This design was run with modified .lib files in place of the original ASAP7 PDK's. Gate delays, capacitances and power were changed (see the excerpt below), so these are not the results of the original ASAP7. The PDK's .lef, .gds and wire RC files are unchanged.

### src/rtl/arb_pkg.sv
// Shared types and default sizing for the round-robin arbiter.
package arb_pkg;

    typedef enum logic {
        ARB_IDLE = 1'b0,
        ARB_BUSY = 1'b1
    } arb_state_t;

    localparam int unsigned ARB_N        = 8;
    localparam int unsigned ARB_MAX_HOLD = 16;

endpackage

### src/rtl/rr_pick.sv
// Rotating-priority encoder: first set request at or after ptr, wrapping at N.
module rr_pick
    import arb_pkg::*;
#(
    parameter int unsigned N     = ARB_N,
    parameter int unsigned IDX_W = $clog2(N)
) (
    input  logic [N-1:0]     req,
    input  logic [IDX_W-1:0] ptr,
    output logic [IDX_W-1:0] winner_c,
    output logic             any_req_c
);

    logic [N-1:0]     rot;
    logic [IDX_W-1:0] src;
    logic [IDX_W-1:0] enc;
    logic             found;

    // Rotate right by ptr so the highest-priority requester lands in bit 0.
    always_comb begin
        rot = '0;
        src = '0;
        for (int i = 0; i < int'(N); i++) begin
            src    = IDX_W'(i) + ptr;
            rot[i] = req[src];
        end
    end

    always_comb begin
        enc   = '0;
        found = 1'b0;
        for (int i = 0; i < int'(N); i++) begin
            if (rot[i] && !found) begin
                enc   = IDX_W'(i);
                found = 1'b1;
            end
        end
    end

    // N is a power of two, so the IDX_W-bit sum wraps modulo N for free.
    assign winner_c  = enc + ptr;
    assign any_req_c = |req;

endmodule

### src/rtl/rr_arbiter.sv
// Round-robin arbiter: grants one of N requesters and holds it until done.
// Optional forced release after MAX_HOLD busy cycles under ARB_TIMEOUT_EN.
module rr_arbiter
    import arb_pkg::*;
#(
    parameter  int unsigned N        = ARB_N,
    parameter  int unsigned MAX_HOLD = ARB_MAX_HOLD,
    localparam int unsigned IDX_W    = $clog2(N)
) (
    input  logic             clk,
    input  logic             rst_n,
    input  logic [N-1:0]     req,
    input  logic             done,
    output logic [N-1:0]     gnt,
    output logic [IDX_W-1:0] gnt_idx,
    output logic             busy,
    output logic             timeout
);

    if (N < 2 || (N & (N - 1)) != 0) begin : g_bad_n
        $error("rr_arbiter: N must be a power of two >= 2");
    end
    if (MAX_HOLD < 2) begin : g_bad_hold
        $error("rr_arbiter: MAX_HOLD must be >= 2");
    end

    arb_state_t       state;
    arb_state_t       state_d;
    logic [IDX_W-1:0] ptr;
    logic [IDX_W-1:0] ptr_d;
    logic [N-1:0]     gnt_d;
    logic [IDX_W-1:0] idx_d;
    logic             busy_d;
    logic             timeout_d;
    logic [IDX_W-1:0] win_c;
    logic             any_req_c;
    logic             expire_c;

    rr_pick #(
        .N     (N),
        .IDX_W (IDX_W)
    ) u_pick (
        .req       (req),
        .ptr       (ptr),
        .winner_c  (win_c),
        .any_req_c (any_req_c)
    );

`ifdef ARB_TIMEOUT_EN
    localparam int unsigned CNT_W = $clog2(MAX_HOLD);

    logic [CNT_W-1:0] hold_cnt;

    // Counts busy cycles of the current grant; idle keeps it cleared for the next entry.
    always_ff @(posedge clk or negedge rst_n) begin
        if (!rst_n) begin
            hold_cnt <= '0;
        end else if (state == ARB_IDLE) begin
            hold_cnt <= '0;
        end else begin
            hold_cnt <= hold_cnt + CNT_W'(1);
        end
    end

    assign expire_c = (state == ARB_BUSY) && (hold_cnt == CNT_W'(MAX_HOLD - 1));
`else
    assign expire_c = 1'b0;
`endif

    always_ff @(posedge clk or negedge rst_n) begin
        if (!rst_n) begin
            state <= ARB_IDLE;
        end else begin
            state <= state_d;
        end
    end

    always_comb begin
        state_d = state;
        case (state)
            ARB_IDLE: if (any_req_c)        state_d = ARB_BUSY;
            ARB_BUSY: if (done || expire_c) state_d = ARB_IDLE;
            default:                        state_d = ARB_IDLE;
        endcase
    end

    // Next values for the registered outputs and the priority pointer.
    always_comb begin
        gnt_d     = gnt;
        idx_d     = gnt_idx;
        busy_d    = busy;
        timeout_d = 1'b0;
        ptr_d     = ptr;
        case (state)
            ARB_IDLE: begin
                if (any_req_c) begin
                    gnt_d  = N'(1) << win_c;
                    idx_d  = win_c;
                    busy_d = 1'b1;
                end
            end
            ARB_BUSY: begin
                if (done || expire_c) begin
                    gnt_d     = '0;
                    busy_d    = 1'b0;
                    timeout_d = !done;
                    ptr_d     = gnt_idx + IDX_W'(1);
                end
            end
            default: ;
        endcase
    end

    always_ff @(posedge clk or negedge rst_n) begin
        if (!rst_n) begin
            gnt     <= '0;
            gnt_idx <= '0;
            busy    <= 1'b0;
            timeout <= 1'b0;
            ptr     <= '0;
        end else begin
            gnt     <= gnt_d;
            gnt_idx <= idx_d;
            busy    <= busy_d;
            timeout <= timeout_d;
            ptr     <= ptr_d;
        end
    end

endmodule
### config.mk
export PLATFORM = asap7
export DESIGN_NAME = rr_arbiter
export DESIGN_NICKNAME = d
export VERILOG_FILES = /design/src/rtl/arb_pkg.sv /design/src/rtl/rr_pick.sv /design/src/rtl/rr_arbiter.sv
export SDC_FILE = /design/constraint.sdc
export NUM_CORES = 1
export LEC_CHECK = 0
export ABC_AREA = 1
export BUFFER_PORTS_ARGS = -buffer_cell BUFx2_ASAP7_75t_R
export CAP_MARGIN = 15
export CELL_PAD_IN_SITES_DETAIL_PLACEMENT = 0
export CELL_PAD_IN_SITES_GLOBAL_PLACEMENT = 1
export CORE_MARGIN = 1
export CORE_UTILIZATION = 42
export CORNER = TC
export CTS_BUF_LIST = BUFx16f_ASAP7_75t_R
export DETAILED_ROUTE_END_ITERATION = 10
export PLACE_DENSITY = 0.8
export REMOVE_ABC_BUFFERS = 1
export SETUP_SLACK_MARGIN = 15.0
export SYNTH_ARGS = -nofsm -noshare
export SYNTH_HDL_FRONTEND = slang
export SYNTH_HIERARCHICAL = 1
export SYNTH_MINIMUM_KEEP_SIZE = 0
export SYNTH_SLANG_ARGS = --single-unit
export TC_NLDM_LIB_FILES = /design/modified/asap7sc7p5t_AO_RVT_TT_nldm_211120.lib /design/modified/asap7sc7p5t_INVBUF_RVT_TT_nldm_220122.lib /design/modified/asap7sc7p5t_OA_RVT_TT_nldm_211120.lib /design/modified/asap7sc7p5t_SIMPLE_RVT_TT_nldm_211120.lib /design/modified/asap7sc7p5t_SEQ_RVT_TT_nldm_220123.lib
### constraint.sdc
# times in ps, capacitances in fF
create_clock -name clk -period 330 [get_ports clk]
set_input_delay 16.5 -clock clk [delete_from_list [all_inputs] [get_ports clk]]
set_output_delay 16.5 -clock clk [all_outputs]
set_load 2 [all_outputs]
### asap7_excerpts/config.mk
# Excerpt of asap7/config.mk
# The design's config.mk overrides what is set with ?=.
export DONT_USE_CELLS          = *x1p*_ASAP7* *xp*_ASAP7*
export DONT_USE_CELLS          += SDF* ICG*
export IO_PLACER_H             ?= M4
export IO_PLACER_V             ?= M5
export MIN_ROUTING_LAYER       ?= M2
export MIN_CLK_ROUTING_LAYER   ?= M4
export MAX_ROUTING_LAYER       ?= M7
### asap7_excerpts/tech.lef
# Excerpt of asap7/lef/asap7_tech_1x_201209.lef
LAYER M2
  TYPE ROUTING ;
  DIRECTION HORIZONTAL ;
  WIDTH 0.018 ;
  PITCH 0.045 0.036 ;
END M2
LAYER M3
  TYPE ROUTING ;
  DIRECTION VERTICAL ;
  PITCH 0.036 ;
  WIDTH 0.018 ;
END M3
LAYER M4
  TYPE ROUTING ;
  DIRECTION HORIZONTAL ;
  PITCH 0.048 ;
  WIDTH 0.024 ;
END M4
LAYER M5
  TYPE ROUTING ;
  DIRECTION VERTICAL ;
  PITCH 0.048 ;
  WIDTH 0.024 ;
END M5
LAYER M6
  TYPE ROUTING ;
  DIRECTION HORIZONTAL ;
  PITCH 0.064 ;
  WIDTH 0.032 ;
END M6
LAYER M7
  TYPE ROUTING ;
  DIRECTION VERTICAL ;
  PITCH 0.064 ;
  WIDTH 0.032 ;
  TYPE ROUTING ;
  DIRECTION VERTICAL ;
END M7
# Excerpt of asap7/lef/asap7sc7p5t_28_R_1x_220121a.lef
SITE asap7sc7p5t
  CLASS CORE ;
  SIZE 0.054 BY 0.270 ;
END asap7sc7p5t
### asap7_excerpts/setRC.tcl
# Excerpt of asap7/setRC.tcl
# Resistance in kohm and capacitance in fF, per um of wire. Final timing uses extracted values instead.
set_layer_rc -layer M2 -resistance 4.62311E-02 -capacitance 1.84542E-01
set_layer_rc -layer M3 -resistance 3.63251E-02 -capacitance 1.53955E-01
set_layer_rc -layer M4 -resistance 2.03083E-02 -capacitance 1.89434E-01
set_layer_rc -layer M5 -resistance 1.93005E-02 -capacitance 1.71593E-01
set_layer_rc -layer M6 -resistance 1.18619E-02 -capacitance 1.76146E-01
set_layer_rc -layer M7 -resistance 1.25311E-02 -capacitance 1.47030E-01
set_wire_rc -signal -resistance 3.23151E-02 -capacitance 1.73323E-01
set_wire_rc -clock -resistance 5.13971E-02 -capacitance 1.44549E-01
### asap7_excerpts/modified/cells.lib
/* modified .lib (not the original values) */
/* An excerpt, not the whole library; the values are the modified ones that the flow read. It holds,
   for a selection of cell families, the type with the most instances after synthesis (run 1). It
   also covers part of the worst setup path after synthesis (run 1). Delay tables are given for some
   arcs of that path, cut to the rows and columns near its slews and loads. Of an arc's conditions,
   only those that set its delay on the path are kept. The other tables are samples, cut to their
   first index points. All files have the units and conditions of the first. Other cells, attributes
   and tables are omitted. */
/* /design/modified/asap7sc7p5t_AO_RVT_TT_nldm_211120.lib (modified) */
library (asap7sc7p5t_AO_RVT_TT_nldm_211120) {
  delay_model : table_lookup;
  capacitive_load_unit (1,ff);
  leakage_power_unit : "1pW";
  time_unit : "1ps";
  voltage_unit : "1V";
  input_threshold_pct_fall : 50;
  input_threshold_pct_rise : 50;
  nom_voltage : 0.7;
  output_threshold_pct_fall : 50;
  output_threshold_pct_rise : 50;
  slew_lower_threshold_pct_fall : 10;
  slew_lower_threshold_pct_rise : 10;
  slew_upper_threshold_pct_fall : 90;
  slew_upper_threshold_pct_rise : 90;
  lu_table_template (delay_template_7x7_x1) {
    variable_1 : input_net_transition;
    variable_2 : total_output_net_capacitance;
  }
  power_lut_template (power_template_7x7_x1) {
    variable_1 : input_transition_time;
    variable_2 : total_output_net_capacitance;
  }
  cell (AO21x1_ASAP7_75t_R) {
    area : 0.08748;
    leakage_power () {
      value : 87.3598;
    }
    pin (Y) {
      direction : output;
      function : "(A1 * A2) + (B)";
      max_capacitance : 46.08;
      internal_power () {
        related_pin : "B";
        when : "(!A1 * !A2)";
        rise_power (power_template_7x7_x1) {
          index_1 ("5, 10");
          index_2 ("0.72, 1.44");
          values ( \
            "0.093997, 0.0977672", \
            "0.0901282, 0.0936854" \
          );
        }
      }
    }
    pin (A1) {
      direction : input;
      capacitance : 0.556025;
    }
    pin (A2) {
      direction : input;
      capacitance : 0.57002;
    }
    pin (B) {
      direction : input;
      capacitance : 0.570737;
    }
  }
  cell (AO21x2_ASAP7_75t_R) {
    area : 0.10206;
    pin (Y) {
      direction : output;
      function : "(A1 * A2) + (B)";
      max_capacitance : 92.16;
      timing () {
        related_pin : "A2";
        timing_sense : positive_unate;
        timing_type : combinational;
        cell_fall (delay_template_7x7_x1) {
          index_1 ("10, 20, 40");
          index_2 ("1.44, 2.88, 5.76");
          values ( \
            "13.9755, 15.9196, 19.1401", \
            "15.6815, 17.6186, 20.8206", \
            "19.0126, 20.9429, 24.1337" \
          );
        }
      }
    }
    pin (A1) {
      direction : input;
      capacitance : 0.556339;
    }
    pin (A2) {
      direction : input;
      capacitance : 0.5718;
    }
    pin (B) {
      direction : input;
      capacitance : 0.572446;
    }
  }
}
/* /design/modified/asap7sc7p5t_INVBUF_RVT_TT_nldm_220122.lib (modified) */
library (asap7sc7p5t_INVBUF_RVT_TT_nldm_211120) {
  lu_table_template (delay_template_7x7_x1) {
    variable_1 : input_net_transition;
    variable_2 : total_output_net_capacitance;
  }
  cell (BUFx6f_ASAP7_75t_R) {
    area : 0.1458;
    leakage_power () {
      value : 253.749;
    }
    pin (Y) {
      direction : output;
      function : "A";
      max_capacitance : 184.32;
      timing () {
        related_pin : "A";
        timing_sense : positive_unate;
        timing_type : combinational;
        cell_fall (delay_template_7x7_x1) {
          index_1 ("5, 10");
          index_2 ("2.88, 5.76, 11.52, 23.04");
          values ( \
            "11.0991, 12.673, 15.3049, 20.0027", \
            "12.3801, 13.9553, 16.5925, 21.2976" \
          );
        }
      }
    }
    pin (A) {
      direction : input;
      capacitance : 1.4675;
    }
  }
  cell (INVx11_ASAP7_75t_R) {
    area : 0.18954;
    pin (Y) {
      direction : output;
      function : "!A";
      max_capacitance : 368.64;
      timing () {
        related_pin : "A";
        timing_sense : negative_unate;
        timing_type : combinational;
        cell_fall (delay_template_7x7_x1) {
          index_1 ("10, 20, 40");
          index_2 ("5.76, 11.52, 23.04");
          values ( \
            "7.41335, 9.58632, 13.3934", \
            "9.52514, 12.458, 16.8797", \
            "12.2992, 16.2531, 22.395" \
          );
        }
      }
    }
    pin (A) {
      direction : input;
      capacitance : 6.45949;
    }
  }
  cell (INVx1_ASAP7_75t_R) {
    area : 0.04374;
    leakage_power () {
      value : 24.5562;
    }
    pin (Y) {
      direction : output;
      function : "!A";
      max_capacitance : 46.08;
    }
    pin (A) {
      direction : input;
      capacitance : 0.632327;
    }
  }
}
/* /design/modified/asap7sc7p5t_OA_RVT_TT_nldm_211120.lib (modified) */
library (asap7sc7p5t_OA_RVT_TT_nldm_211120) {
  lu_table_template (delay_template_7x7_x1) {
    variable_1 : input_net_transition;
    variable_2 : total_output_net_capacitance;
  }
  cell (OA21x2_ASAP7_75t_R) {
    area : 0.10206;
    pin (Y) {
      direction : output;
      function : "(A1 * B) + (A2 * B)";
      max_capacitance : 92.16;
      timing () {
        related_pin : "B";
        timing_sense : positive_unate;
        timing_type : combinational;
        when : "(A1 * !A2)";
        cell_rise (delay_template_7x7_x1) {
          index_1 ("10, 20");
          index_2 ("1.44, 2.88");
          values ( \
            "18.3549, 21.2957", \
            "20.1859, 23.122" \
          );
        }
      }
    }
    pin (A1) {
      direction : input;
      capacitance : 0.576871;
    }
    pin (A2) {
      direction : input;
      capacitance : 0.608287;
    }
    pin (B) {
      direction : input;
      capacitance : 0.59556;
    }
  }
  cell (OAI21x1_ASAP7_75t_R) {
    area : 0.11664;
    leakage_power () {
      value : 98.0595;
    }
    pin (Y) {
      direction : output;
      function : "(!A1 * !A2) + (!B)";
      max_capacitance : 46.08;
    }
    pin (A1) {
      direction : input;
      capacitance : 1.1569;
    }
    pin (A2) {
      direction : input;
      capacitance : 0.990597;
    }
    pin (B) {
      direction : input;
      capacitance : 1.30072;
    }
  }
}
/* /design/modified/asap7sc7p5t_SIMPLE_RVT_TT_nldm_211120.lib (modified) */
library (asap7sc7p5t_SIMPLE_RVT_TT_nldm_211120) {
  lu_table_template (delay_template_7x7_x1) {
    variable_1 : input_net_transition;
    variable_2 : total_output_net_capacitance;
  }
  power_lut_template (power_template_7x7_x1) {
    variable_1 : input_transition_time;
    variable_2 : total_output_net_capacitance;
  }
  cell (FAx1_ASAP7_75t_R) {
    area : 0.20412;
    leakage_power () {
      value : 178.239;
    }
    pin (CON) {
      direction : output;
      function : "(!A * !B) + (!A * !CI) + (!B * !CI)";
      max_capacitance : 46.08;
      timing () {
        related_pin : "CI";
        timing_sense : negative_unate;
        timing_type : combinational;
        when : "(A * !B)";
        cell_fall (delay_template_7x7_x1) {
          index_1 ("5, 10, 20, 40");
          index_2 ("0.72, 1.44");
          values ( \
            "9.45799, 12.3218", \
            "10.5733, 13.4454", \
            "12.6532, 15.5434", \
            "16.3759, 19.8849" \
          );
        }
      }
    }
    pin (SN) {
      direction : output;
      function : "(A * B * !CI) + (A * !B * CI) + (!A * B * CI) + (!A * !B * !CI)";
      max_capacitance : 46.08;
    }
    pin (A) {
      direction : input;
      capacitance : 2.68563;
    }
    pin (B) {
      direction : input;
      capacitance : 2.93516;
    }
    pin (CI) {
      direction : input;
      capacitance : 2.19686;
    }
  }
  cell (NAND2x1_ASAP7_75t_R) {
    area : 0.08748;
    leakage_power () {
      value : 59.3031;
    }
    pin (Y) {
      direction : output;
      function : "(!A) + (!B)";
      max_capacitance : 46.08;
      timing () {
        related_pin : "A";
        timing_sense : negative_unate;
        timing_type : combinational;
        cell_rise (delay_template_7x7_x1) {
          index_1 ("5, 10");
          index_2 ("0.72, 1.44");
          values ( \
            "10.7922, 13.875", \
            "12.5762, 15.7602" \
          );
        }
      }
    }
    pin (A) {
      direction : input;
      capacitance : 1.49518;
    }
    pin (B) {
      direction : input;
      capacitance : 1.4954;
    }
  }
  cell (NOR2x1_ASAP7_75t_R) {
    area : 0.08748;
    leakage_power () {
      value : 35.287;
    }
    pin (Y) {
      direction : output;
      function : "(!A * !B)";
      max_capacitance : 46.08;
      internal_power () {
        related_pin : "B";
        rise_power (power_template_7x7_x1) {
          index_1 ("5, 10");
          index_2 ("0.72, 1.44");
          values ( \
            "0.148253, 0.151158", \
            "0.143552, 0.148023" \
          );
        }
      }
    }
    pin (A) {
      direction : input;
      capacitance : 1.04141;
    }
    pin (B) {
      direction : input;
      capacitance : 1.05787;
    }
  }
  cell (NOR3x2_ASAP7_75t_R) {
    area : 0.2916;
    pin (Y) {
      direction : output;
      function : "(!A * !B * !C)";
      max_capacitance : 92.16;
      timing () {
        related_pin : "A";
        timing_sense : negative_unate;
        timing_type : combinational;
        cell_rise (delay_template_7x7_x1) {
          index_1 ("5, 10");
          index_2 ("1.44, 2.88, 5.76, 11.52");
          values ( \
            "5.7302, 7.57083, 11.1238, 18.1199", \
            "6.54835, 8.37927, 12.0214, 18.9753" \
          );
        }
      }
    }
    pin (A) {
      direction : input;
      capacitance : 2.76936;
    }
    pin (B) {
      direction : input;
      capacitance : 2.70831;
    }
    pin (C) {
      direction : input;
      capacitance : 2.49837;
    }
  }
  cell (OR5x1_ASAP7_75t_R) {
    area : 0.11664;
    leakage_power () {
      value : 29.9606;
    }
    pin (Y) {
      direction : output;
      function : "(A) + (B) + (C) + (D) + (E)";
      max_capacitance : 46.08;
      timing () {
        related_pin : "A";
        timing_sense : positive_unate;
        timing_type : combinational;
        cell_rise (delay_template_7x7_x1) {
          index_1 ("5, 10, 20");
          index_2 ("0.72, 1.44");
          values ( \
            "14.3909, 17.2069", \
            "15.8974, 18.6911", \
            "18.7768, 21.5496" \
          );
        }
      }
    }
    pin (A) {
      direction : input;
      capacitance : 0.733659;
    }
    pin (B) {
      direction : input;
      capacitance : 0.666927;
    }
    pin (C) {
      direction : input;
      capacitance : 0.664569;
    }
    pin (D) {
      direction : input;
      capacitance : 0.665463;
    }
    pin (E) {
      direction : input;
      capacitance : 0.71844;
    }
  }
  cell (TIEHIx1_ASAP7_75t_R) {
    area : 0.04374;
    leakage_power () {
      value : 0.491026;
    }
    pin (H) {
      direction : output;
      function : "1";
    }
  }
  cell (XOR2x2_ASAP7_75t_R) {
    area : 0.16038;
    leakage_power () {
      value : 148.363;
    }
    pin (Y) {
      direction : output;
      function : "(A * !B) + (!A * B)";
      max_capacitance : 92.16;
      timing () {
        related_pin : "B";
        timing_sense : negative_unate;
        timing_type : combinational;
        when : "A";
        cell_rise (delay_template_7x7_x1) {
          index_1 ("20, 40");
          index_2 ("1.44, 2.88, 5.76");
          values ( \
            "31.7011, 34.8848, 40.3525", \
            "36.6372, 39.8761, 45.3403" \
          );
        }
      }
    }
    pin (A) {
      direction : input;
      capacitance : 1.15105;
    }
    pin (B) {
      direction : input;
      capacitance : 1.21504;
    }
  }
}
/* /design/modified/asap7sc7p5t_SEQ_RVT_TT_nldm_220123.lib (modified) */
library (asap7sc7p5t_SEQ_RVT_TT_nldm_220123) {
  lu_table_template (delay_template_7x7) {
    variable_1 : input_net_transition;
    variable_2 : total_output_net_capacitance;
  }
  power_lut_template (passive_power_template_7x1) {
    variable_1 : input_transition_time;
  }
  cell (DFFASRHQNx1_ASAP7_75t_R) {
    area : 0.37908;
    leakage_power () {
      value : 181.79;
    }
    pin (QN) {
      direction : output;
      function : "IQN";
      max_capacitance : 46.08;
      timing () {
        related_pin : "CLK";
        timing_sense : non_unate;
        timing_type : rising_edge;
        cell_fall (delay_template_7x7) {
          index_1 ("5, 10");
          index_2 ("1.44, 2.88");
          values ( \
            "43.5998, 50.4121", \
            "44.8934, 51.7091" \
          );
        }
      }
    }
    pin (CLK) {
      direction : input;
      capacitance : 0.601769;
      internal_power () {
        when : "(!D * !RESETN * !SETN * !QN)";
        rise_power (passive_power_template_7x1) {
          index_1 ("5, 10");
          values ( \
            "0.224292, 0.221851" \
          );
        }
      }
    }
    pin (D) {
      direction : input;
      capacitance : 0.730183;
    }
    pin (RESETN) {
      direction : input;
      capacitance : 0.961727;
    }
    pin (SETN) {
      direction : input;
      capacitance : 1.40329;
    }
    ff (IQN,IQNN) {
      clear : "!SETN";
      clocked_on : "CLK";
      next_state : "!D";
      preset : "!RESETN";
    }
  }
}
# results with the modified .lib
Word-level counts from Yosys, hierarchy flattened
Cells that the tools add are included.

storage, ports and cells
  bits in registers = 17
  input bits = 11
  output and inout bits = 13
  word-level logic and storage cells = 87

cells by class
  $add $sub $neg = 9
  magnitude comparators = 8
  equality and inequality tests = 2
  shift operators = 1
  mux-type cells = 41
  bitwise gates (word level) = 1
  reduce and logical (&&, ||, !) cells = 19

operator list
  cell                                                                   number
  3-bit by 4-bit < comparator with 1-bit output (second input constant)  8
  1-bit binary-select mux with 3-bit select                              8
  1-bit 2-to-1 mux                                                       22
  8-bit 2-to-1 mux                                                       2
  8-bit one-hot mux with 2 select lines                                  1
  3-bit adder (first input constant)                                     4
  3-bit 2-to-1 mux                                                       4
  1-bit zero test                                                        8
  8-bit OR reduction                                                     1
  1-bit by 3-bit << shifter with 8-bit output (first input constant)     1
  1-bit logical AND                                                      7
  2-bit by 3-bit adder with 3-bit output (first input constant)          2
  2-bit AND reduction                                                    3
  2-bit 2-to-1 mux                                                       2
  2-bit inequality test (second input constant)                          2
  1-bit one-hot mux with 2 select lines                                  2
  1-bit by 3-bit adder with 3-bit output (first input constant)          1
  3-bit by 1-bit adder with 3-bit output (second input constant)         1
  3-bit adder                                                            1
  1-bit inverter                                                         1

Logic depth before layout (Yosys ltp)
Gate-level depths: netlist (run 1).

  depth in word-level cells = 28
  mapped depth = 23
  gate-level depth less buffers = 21

Hierarchy
The synthesis (run 1) kept the hierarchy.

by module, submodules not included
  module      times used  cells an instance  area an instance (um^2)  seq. area each (um^2)
  rr_pick     1           139                14.186                   0.000
  rr_arbiter  1           98                 13.268                   6.065

Worst setup path before layout (run 1)
No wires, ideal clock.

  path type = register -> register
  start = reg ptr[1]
  end = reg gnt[1]
  setup time = 5.5 ps
  arrival = 360.8 ps
  data required time = 324.5 ps
  slack = -36.3 ps
  stages on the path, launching flop included = 24
  path buffers = 2
  period minus slack after synthesis = 366.3 ps
  cell sequence = DFFASRHQNx1 > INVx1 > BUFx12f > INVx11 > NOR2x1 > INVx2 > AO21x1 > AOI21x1 > INVx1 > AO21x1 > BUFx6f > NOR3x2 > OA21x2 > AO21x1 > FAx1 > XOR2x2 > INVx1 > NOR2x1 > NOR2x1 > INVx2 > NOR2x1 > INVx1 > NOR2x1 > AO21x2

on the way
  longest elaborated chain between the ends = 28
  elaborated cells on any way between the ends = 55
  classes of those cells = add/sub (8); shift (1); mux (32); reduce/logical (14)

ends and longest elaborated chain
  what                                                                             RTL line           source
  start: declaration                                                               rr_arbiter.sv:29   logic [IDX_W-1:0] ptr;
  start signal: assignment                                                         rr_arbiter.sv:126  ptr <= ptr_d;
  branches (longest 24 deep; another with 1-bit by 3-bit adder with 3-bit output)  --
  3-bit adder *                                                                    rr_pick.sv:41      assign winner_c = enc + ptr;
  via win_c[2]                                                                     rr_arbiter.sv:35   logic [IDX_W-1:0] win_c;
  1-bit by 3-bit << shifter with 8-bit output *                                    rr_arbiter.sv:97   gnt_d = N'(1) << win_c;
  8-bit 2-to-1 mux *                                                               rr_arbiter.sv:96   if (any_req_c) begin
  8-bit one-hot mux with 2 select lines *                                          rr_arbiter.sv:94   case (state)
  end signal: assignment                                                           rr_arbiter.sv:122  gnt <= gnt_d;
  end: declaration                                                                 rr_arbiter.sv:14   output logic [N-1:0] gnt,

Mark *: on every way through the listed nets, which the timed path passes. The select of a mux whose other input is x is not followed.
A chain may end at the register's enable or synchronous reset.

Final worst setup path (run 1)
  start = reg ptr[1]
  end = reg gnt[2]

The elaborated chain is that of the path after synthesis.

The excerpt's cells in the synthesized netlist (run 1)
instances and area
  cell type         number  total area (um^2)
  NOR2x1            51      4.461
  AO21x1            40      3.499
  INVx1             36      1.575
  DFFASRHQNx1       16      6.065
  OAI21x1           11      1.283
  AO21x2            6       0.612
  XOR2x2            5       0.802
  BUFx6f            5       0.729
  NAND2x1           2       0.175
  NOR3x2            1       0.292
  FAx1              1       0.204
  INVx11            1       0.190
  OR5x1             1       0.117
  OA21x2            1       0.102
  TIEHIx1           1       0.044
  other types (14)  59      7.305
  all cells         237     27.454

Cell delays on the worst setup path before layout (run 1)
No wires, ideal clock.

start of the path
  path type = register -> register
  clock arrival at the launching flip-flop = 0.0 ps

arcs
  cell type    pins       edge in and out  input slew (ps)  fanout  load (fF)  cell delay (ps)  arrival at the output (ps)
  DFFASRHQNx1  CLK -> QN  rise -> fall     0.0              2       1.67       43.4             43.4
  INVx1        A -> Y     fall -> rise     22.1             2       5.54       33.7             77.1
  BUFx12f      A -> Y     rise -> rise     53.6             9       16.91      22.5             99.6
  INVx11       A -> Y     rise -> fall     13.6             6       8.38       9.3              108.9
  NOR2x1       B -> Y     fall -> rise     9.9              2       2.27       9.7              118.6
  INVx2        A -> Y     rise -> fall     14.7             6       3.42       12.7             131.3
  AO21x1       A2 -> Y    fall -> fall     15.0             1       1.11       13.2             144.5
  AOI21x1      A1 -> Y    fall -> rise     7.0              2       1.69       8.0              152.5
  INVx1        A -> Y     rise -> fall     12.5             1       0.55       8.0              160.4
  AO21x1       A1 -> Y    fall -> fall     7.7              1       1.47       13.2             173.7
  BUFx6f       A -> Y     fall -> fall     8.2              5       6.68       13.9             187.6
  NOR3x2       A -> Y     fall -> rise     8.6              5       4.28       9.9              197.5
  OA21x2       B -> Y     rise -> rise     16.3             1       0.56       17.7             215.2
  AO21x1       B -> Y     rise -> rise     7.0              1       2.19       11.5             226.8
  FAx1         CI -> CON  rise -> fall     13.0             1       1.21       13.1             239.9
  XOR2x2       B -> Y     fall -> rise     23.0             2       1.60       32.8             272.7
  INVx1        A -> Y     rise -> fall     11.4             1       1.04       9.6              282.3
  NOR2x1       A -> Y     fall -> rise     10.5             1       1.06       7.6              289.9
  NOR2x1       B -> Y     rise -> fall     8.6              1       1.22       6.3              296.2
  INVx2        A -> Y     fall -> rise     8.9              3       3.05       11.6             307.8
  NOR2x1       A -> Y     rise -> fall     16.0             1       0.63       7.4              315.1
  INVx1        A -> Y     fall -> rise     7.1              4       4.12       22.1             337.2
  NOR2x1       A -> Y     rise -> fall     39.8             1       0.57       10.5             347.7
  AO21x2       A2 -> Y    fall -> fall     10.2             1       0.73       13.0             360.8

end of the path
  arrival = 360.8 ps
  data required time = 324.5 ps
  slack = -36.3 ps

# results with the modified .lib
==> results.cfg, run 1 <==
[detailed_routing]
first_pass_iters = 2
drtIter0Drc = 32
wl_um = 521
drc = 0
wire_per_inst_um = 1.408
num_vias = 2114
avgViaCountPerCell = 5.714
ant_nets = 0

[critical_path]
rrSetupSlack_ps = -8
rr_startpoint = ptr[1]
cp.buffers_inverters = 6
cp.required_ps = 342
timing.rr.end = gnt[2]
critPathArrivalTime_ps = 350
crit_path_frequent_cell = NOR2x1
critPathMaxStageDelay_ps = 48
worstSetupEndpointType = flip-flop
worstPathCellList = INVx2 -> BUFx6f -> XNOR2x2 -> AOI21x1 -> AOI21x1 -> INVx1 -> AO21x2 -> NOR3x2 -> OA21x2 -> AO21x2 -> FAx1 -> XOR2x2 -> INVx2 -> NOR2x1 -> NOR2x1 -> INVx3 -> NOR2x1 -> INVx3 -> NOR2x1 -> AO21x2
critPathKind = reg -> reg
crit_slowest_cell = DFFASRHQNx1
startpoint_type = flip-flop
crit_family = compound AO/OA/AOI/OAI gates
worstPathMaxFanout = 7
ff2ff_path_depth = 20

[logic_synthesis]
ys_async_sr_fraction = 1.000
ys_seq_elements = 16
synth_warnings = 33
synth.distinct_cells = 29
synthesis.area_sq_um = 27.45
syn_avg_cell_area_sq_um = 0.1158
ys.flop_type = DFFASRHQNx1
synth_top_area_frac = 0.2209
yosysSeqAreaShare = 0.2209
synth.largest_area_cell = DFFASRHQNx1
synth_area_leaders = DFFASRHQNx1, NOR2x1, AO21x1, AOI21x1, NOR3x1
postSynthCellCount = 237

[sta]
fin_hold_ws_ps = -0.2592
tightest_slew_ps = 101.5
fin_worst_skew_ps = 1.857
setup_violations = 8
period_share = 1.024
grt_setup_unrepaired = true
maxSlewViolCount = 0
fmax_mhz = 2960
worst_slack_ps = -7.865
hold_viol = 2
max-slew-margin-rel = 0.6829
tns_ps = -47.04
post-route-min-period_ps = 337.9

[power_and_ir_drop]
ir_drop_mv = 5.504
internal-power_uw = 399.0
power.total_uw = 906.5
swShare = 0.5598
pwr-share-comb = 0.806
p_leak_nw = 16.79
power.density_nw_per_um2 = 25640
clockPowerShare = 0.085
p_switching_uw = 507.5
pwr-share-seq = 0.109

[die]
die_y_um = 10.08
die_area_sq_um = 101.7
start_util = 0.4358
pin_count = 24
die_w_um = 10.08
core-area_sq_um = 63.00
rows = 29

[clock_network]
cts-hold-fix-buffers = 0
numClockSinks = 16
clkTransAtPathRegs_ps = 8
root_buffer = BUFx16f
cts_tree = built
cts_buffers = 3
clockBufferDepth = 2
clk_latency_ps = 26
htreeDepth = 1

[layout]
multi_input_area_sq_um = 17.61
syn_to_final_growth_pct = 28.78
stdcell_area_sq_um = 35.36
stdcell_count = 370
layout.nets = 325
fill_cells = 365
drive_gt1_frac = 0.3526
diodes = 0
ff_latch_area_sq_um = 6.065

[placed_design]
port_buffers = 22
place_hpwl_um = 432.8
gp_congestion = 0.5239
placed_cells = 359
place_area_sq_um = 33.29

[outcome]
status = complete, but fails checks
violations = hold timing, setup timing

[hold_path]
hold_path.class = in -> async

[job]
cap_violations = 0

[global_routing]
grt_pass1_wl_um = 910
grt_max_degree = 17
overflow = 0
grt_pass1_vias = 2083
track_usage = 0.06889
==> layout by cell type, fill, tap and decap left out, types with 2 or more instances in the layout <==
cell type     n
INVx3         3
DFFASRHQNx1  16
AOI21x1      25
BUFx3        39
BUFx16f       3
AOI211x1      3
INVx2        11
INVx1        30
INVx4         2
XOR2x2        5
AO21x1       36
BUFx6f        5
NOR3x1       10
AO21x2       10
TIEHIx1      16
OAI21x1      11
NOR2x2        5
NOR2x1       50
BUFx2        22
==> state kept, by name, summed over array words and instances, names as in the netlist <==
register  flops
gnt           8
busy          1
gnt_idx       3
state         1
ptr           3
==> per-layer routing <==
layer,wire length (um),GRT usage
M4,32,0.01379
M3,283,0.1551
M2,195,0.1425
M7,0,0
M6,0,0
M5,11,0.01986
==> worst register-to-register path, stage by stage, from the launching register on <==
cell,delay [ps]
DFFASRHQNx1,48
INVx2,13
BUFx6f,17
XNOR2x2,40
AOI21x1,12
AOI21x1,8
INVx1,8
AO21x2,16
NOR3x2,9
OA21x2,14
AO21x2,17
FAx1,18
XOR2x2,28
INVx2,9
NOR2x1,6
NOR2x1,8
INVx3,12
NOR2x1,11
INVx3,12
NOR2x1,7
AO21x2,11
==> stage by stage <==
stage	util	setup WS, ps
floorplan	-	-134.4
global placement	0.5284	-25.24
detailed placement	0.5284	-24.16
CTS	0.5545	-5.788
global route	0.5612	-16.26
finish	0.5612	-7.865
==> cell type report <==
cell class,instances,area share
clock inverters,1,0.001649
inverters,46,0.07010
well taps,58,0.04784
repair buffers,66,0.1625
tie cells,17,0.02103
clock buffers,3,0.02722
multi-input cells,163,0.4981
flip-flops and latches,16,0.1715
==> cells in the mapped netlist, types with 2 or more instances <==
master       number
DFFASRHQNx1      16
BUFx12f           2
XOR2x2            5
OAI21x1          11
AO21x1           40
NOR3x1           10
AOI211x1          3
INVx1            36
BUFx6f            5
INVx2             7
AO21x2            6
AOI21x1          25
NAND2x1           2
NOR2x2            4
NOR2x1           51
==> worst max path at each step <==
stage / from / endpoint / slack [ps] / depth (start not counted)
floorplan: ptr[0] / gnt[1] / -134 / 21
global placement: ptr[0] / gnt[1] / -25 / 20
detailed placement: ptr[0] / gnt[1] / -24 / 21
CTS: ptr[1] / gnt[2] / -6 / 20
global route: ptr[0] / gnt[3] / -16 / 21
finish: ptr[1] / gnt[2] / -8 / 20
==> logic make-up after synthesis <==
family | Yosys count | synth area share
other cells | 2 | 0.003186
buf+inv | 56 | 0.1407
simple gates | 70 | 0.2671
fa+ha+maj | 1 | 0.007435
xor+xnor | 6 | 0.03505
compound gates | 86 | 0.3255
flops | 16 | 0.2209
==> power groups by stage <==
| stage | sequential, mW | clock, mW | combinational (mW) |
|---|---|---|---|
| after global placement | 0.0972 | 0 | 0.694 |
| after CTS | 0.0989 | 0.0775 | 0.722 |
| after floorplan | 0.0945 | 0 | 0.523 |
| after global routing | 0.101 | 0.0793 | 0.768 |
| final | 0.0989 | 0.0773 | 0.730 |
| after detailed placement | 0.0974 | 0 | 0.697 |
==> repair_timing <==
| action | CTS | global route |
|---|---|---|
| setup buffers | 3 | 4 |
| gates resized for setup | 16 | 1 |
| pin swaps | 10 | 8 |
| setup endpoints to repair | 9 | 9 |
(Power assumes the default switching activity.)
==> run 2: changes to the inputs <==
--- a/config.mk
+++ b/config.mk
@@ -10,12 +10,13 @@
 export CAP_MARGIN = 15
 export CELL_PAD_IN_SITES_DETAIL_PLACEMENT = 0
 export CELL_PAD_IN_SITES_GLOBAL_PLACEMENT = 1
+export CORE_ASPECT_RATIO = 0.6
 export CORE_MARGIN = 1
 export CORE_UTILIZATION = 42
 export CORNER = TC
 export CTS_BUF_LIST = BUFx16f_ASAP7_75t_R
 export DETAILED_ROUTE_END_ITERATION = 10
-export PLACE_DENSITY = 0.8
+export PLACE_DENSITY = 0.84
 export REMOVE_ABC_BUFFERS = 1
 export SETUP_SLACK_MARGIN = 15.0
 export SYNTH_ARGS = -nofsm -noshare
# results with the modified .lib
==> results.cfg, run 2 (synthesis results as in run 1) <==
[sta]
max-slew-margin-rel = 0.6845
hold_viol = 4
fin_hold_ws_ps = -0.2115
post-route-min-period_ps = 336.5
setup_violations = 8
period_share = 1.020
worst_slack_ps = -6.486
grt_setup_unrepaired = true
tightest_slew_ps = 101.0
fin_worst_skew_ps = 1.618
fmax_mhz = 2972
maxSlewViolCount = 0

[die]
die_area_sq_um = 102.8
start_util = 0.4458
rows = 22
core-area_sq_um = 61.59
pin_count = 24
die_y_um = 8.262
die_w_um = 12.44

[detailed_routing]
wl_um = 563
drtIter0Drc = 19
avgViaCountPerCell = 6.119
ant_nets = 0
drc = 0
m4_length_um = 56
wire_per_inst_um = 1.555
first_pass_iters = 2
num_vias = 2215
drt-m2-wl_um = 270
wl_m3_um = 229

[global_routing]
grt_max_degree = 17
overflow = 0
track_usage = 0.06984
grt_pass1_wl_um = 925
grt_pass1_vias = 2010

[critical_path]
critPathKind = reg -> reg
worstSetupEndpointType = flip-flop
worstPathMaxFanout = 5
cp.required_ps = 342
startpoint_type = flip-flop
critPathArrivalTime_ps = 349

[clock_network]
cts-hold-fix-buffers = 0
cts_buffers = 3
cts_tree = built
clockBufferDepth = 2
root_buffer = BUFx16f
clk_latency_ps = 26
htreeDepth = 1
clkTransAtPathRegs_ps = 8
numClockSinks = 16

[layout]
final_util = 0.5857
final_common_cell = NOR2x1
largest_reg_flops = 8
top_regs = gnt (8), gnt_idx (3), ptr (3)
layout.nets = 332
final_cell_mix = NOR2x1, BUFx3, AO21x1, INVx1, AOI21x1
stdcell_area_sq_um = 36.07
drive_gt1_frac = 0.3868
largest-register = gnt
diodes = 0
syn_to_final_growth_pct = 31.39

[placed_design]
gp_congestion = 0.5475
place_area_sq_um = 33.20
port_buffers = 22
place_hpwl_um = 465.7

[job]
cap_violations = 0

[power_and_ir_drop]
p_leak_nw = 17.61
ir_drop_mv = 9.097
power.density_nw_per_um2 = 26140

[outcome]
status = complete, but fails checks
violations = hold timing, setup timing

[hold_path]
hold_path.class = in -> async
[run 2: cell count changes in the layout (fill, tap and decap cells not counted), sizes merged]
| cell | change |
|---|---|
| INV | -1 |
| BUF | +7 |
[run 2: power breakdown]
group          total [mW]  switching, mW  leakage, nW  internal [mW]
clock              0.0737         0.0269        0.952         0.0467
sequential         0.0989         0.0272         1.60         0.0717
combinational       0.770          0.470         15.1          0.301
[run 2: per-layer routing]
metal	up-vias	global-route usage	share of wire
M7	-	0	0
M6	0	0	0
M3	114	0.1117	0.41
M4	12	0.02298	0.099
M2	1189	0.1985	0.48
M1	900	-	-
M5	0	0.009595	0.011
[run 2: area by class of cell]
type                    instances  area, sq um
tie cells                      17       0.7436
inverters                      46        2.464
clock buffers                   3       0.9623
flip-flops and latches         16        6.065
well taps                      44        1.283
fillers                       345        25.52
multi-input cells             163        17.98
repair buffers                 73        6.576
[run 2: metrics by stage]
| stage | hold slack, ps | cells | power [mW] | setup TNS (ps) | setup WS (ps) |
|---|---|---|---|---|---|
| final | -0.2115 | 362 | 0.9430 | -29.71 | -6.486 |
| after CTS | 0.7707 | 358 | 0.9265 | -23.99 | -6.261 |
| after floorplan | 0.6279 | 242 | 0.6173 | -1249 | -134.4 |
| after global placement | 27.25 | 348 | 0.7990 | -177.9 | -24.01 |
| after detailed placement | 27.48 | 348 | 0.8017 | -190.3 | -25.70 |
| after global routing | 0.8228 | 362 | 0.9843 | -114.5 | -15.58 |
[run 2: timing repair]
| item | in CTS | in global routing |
|---|---|---|
| pin swaps | 17 | 7 |
| setup buffers | 6 | 4 |
| setup endpoints to repair | 9 | 9 |
| cloned | 1 | 0 |
| resized for setup | 21 | 4 |
[run 2: worst max-delay path, cell delays in order (launching register included)]
cell and delay, ps:
DFFASRHQNx1 47, INVx2 15, BUFx6f 17, XNOR2x2 36, AOI21x1 12, AOI21x1 8
INVx1 9, AO21x2 16, NOR3x2 9, OA21x2 14, AO21x2 16, FAx1 16
XOR2x2 28, INVx2 9, NOR2x1 6, NOR2x1 8, INVx3 12, NOR2x1 10
INVx3 12, NOR2x1 8, AO21x2 11
[run 2: path summary, 6_finish.rpt]
| kind | start | endpoint | slack [ps] | cells past startpoint |
|---|---|---|---|---|
| max | ptr[1] | gnt[3] | -6 | 20 |
| min | rst_n | busy | -0.2 | 1 |
| max reg2reg | ptr[1] | gnt[3] | -6 | 20 |
| min reg2reg | ptr[2] | ptr[2] | 49 | 2 |
| max in group asynchronous | rst_n | gnt[3] | 315 | 1 |
| min in group clk | done | ptr[2] | 9 | 3 |
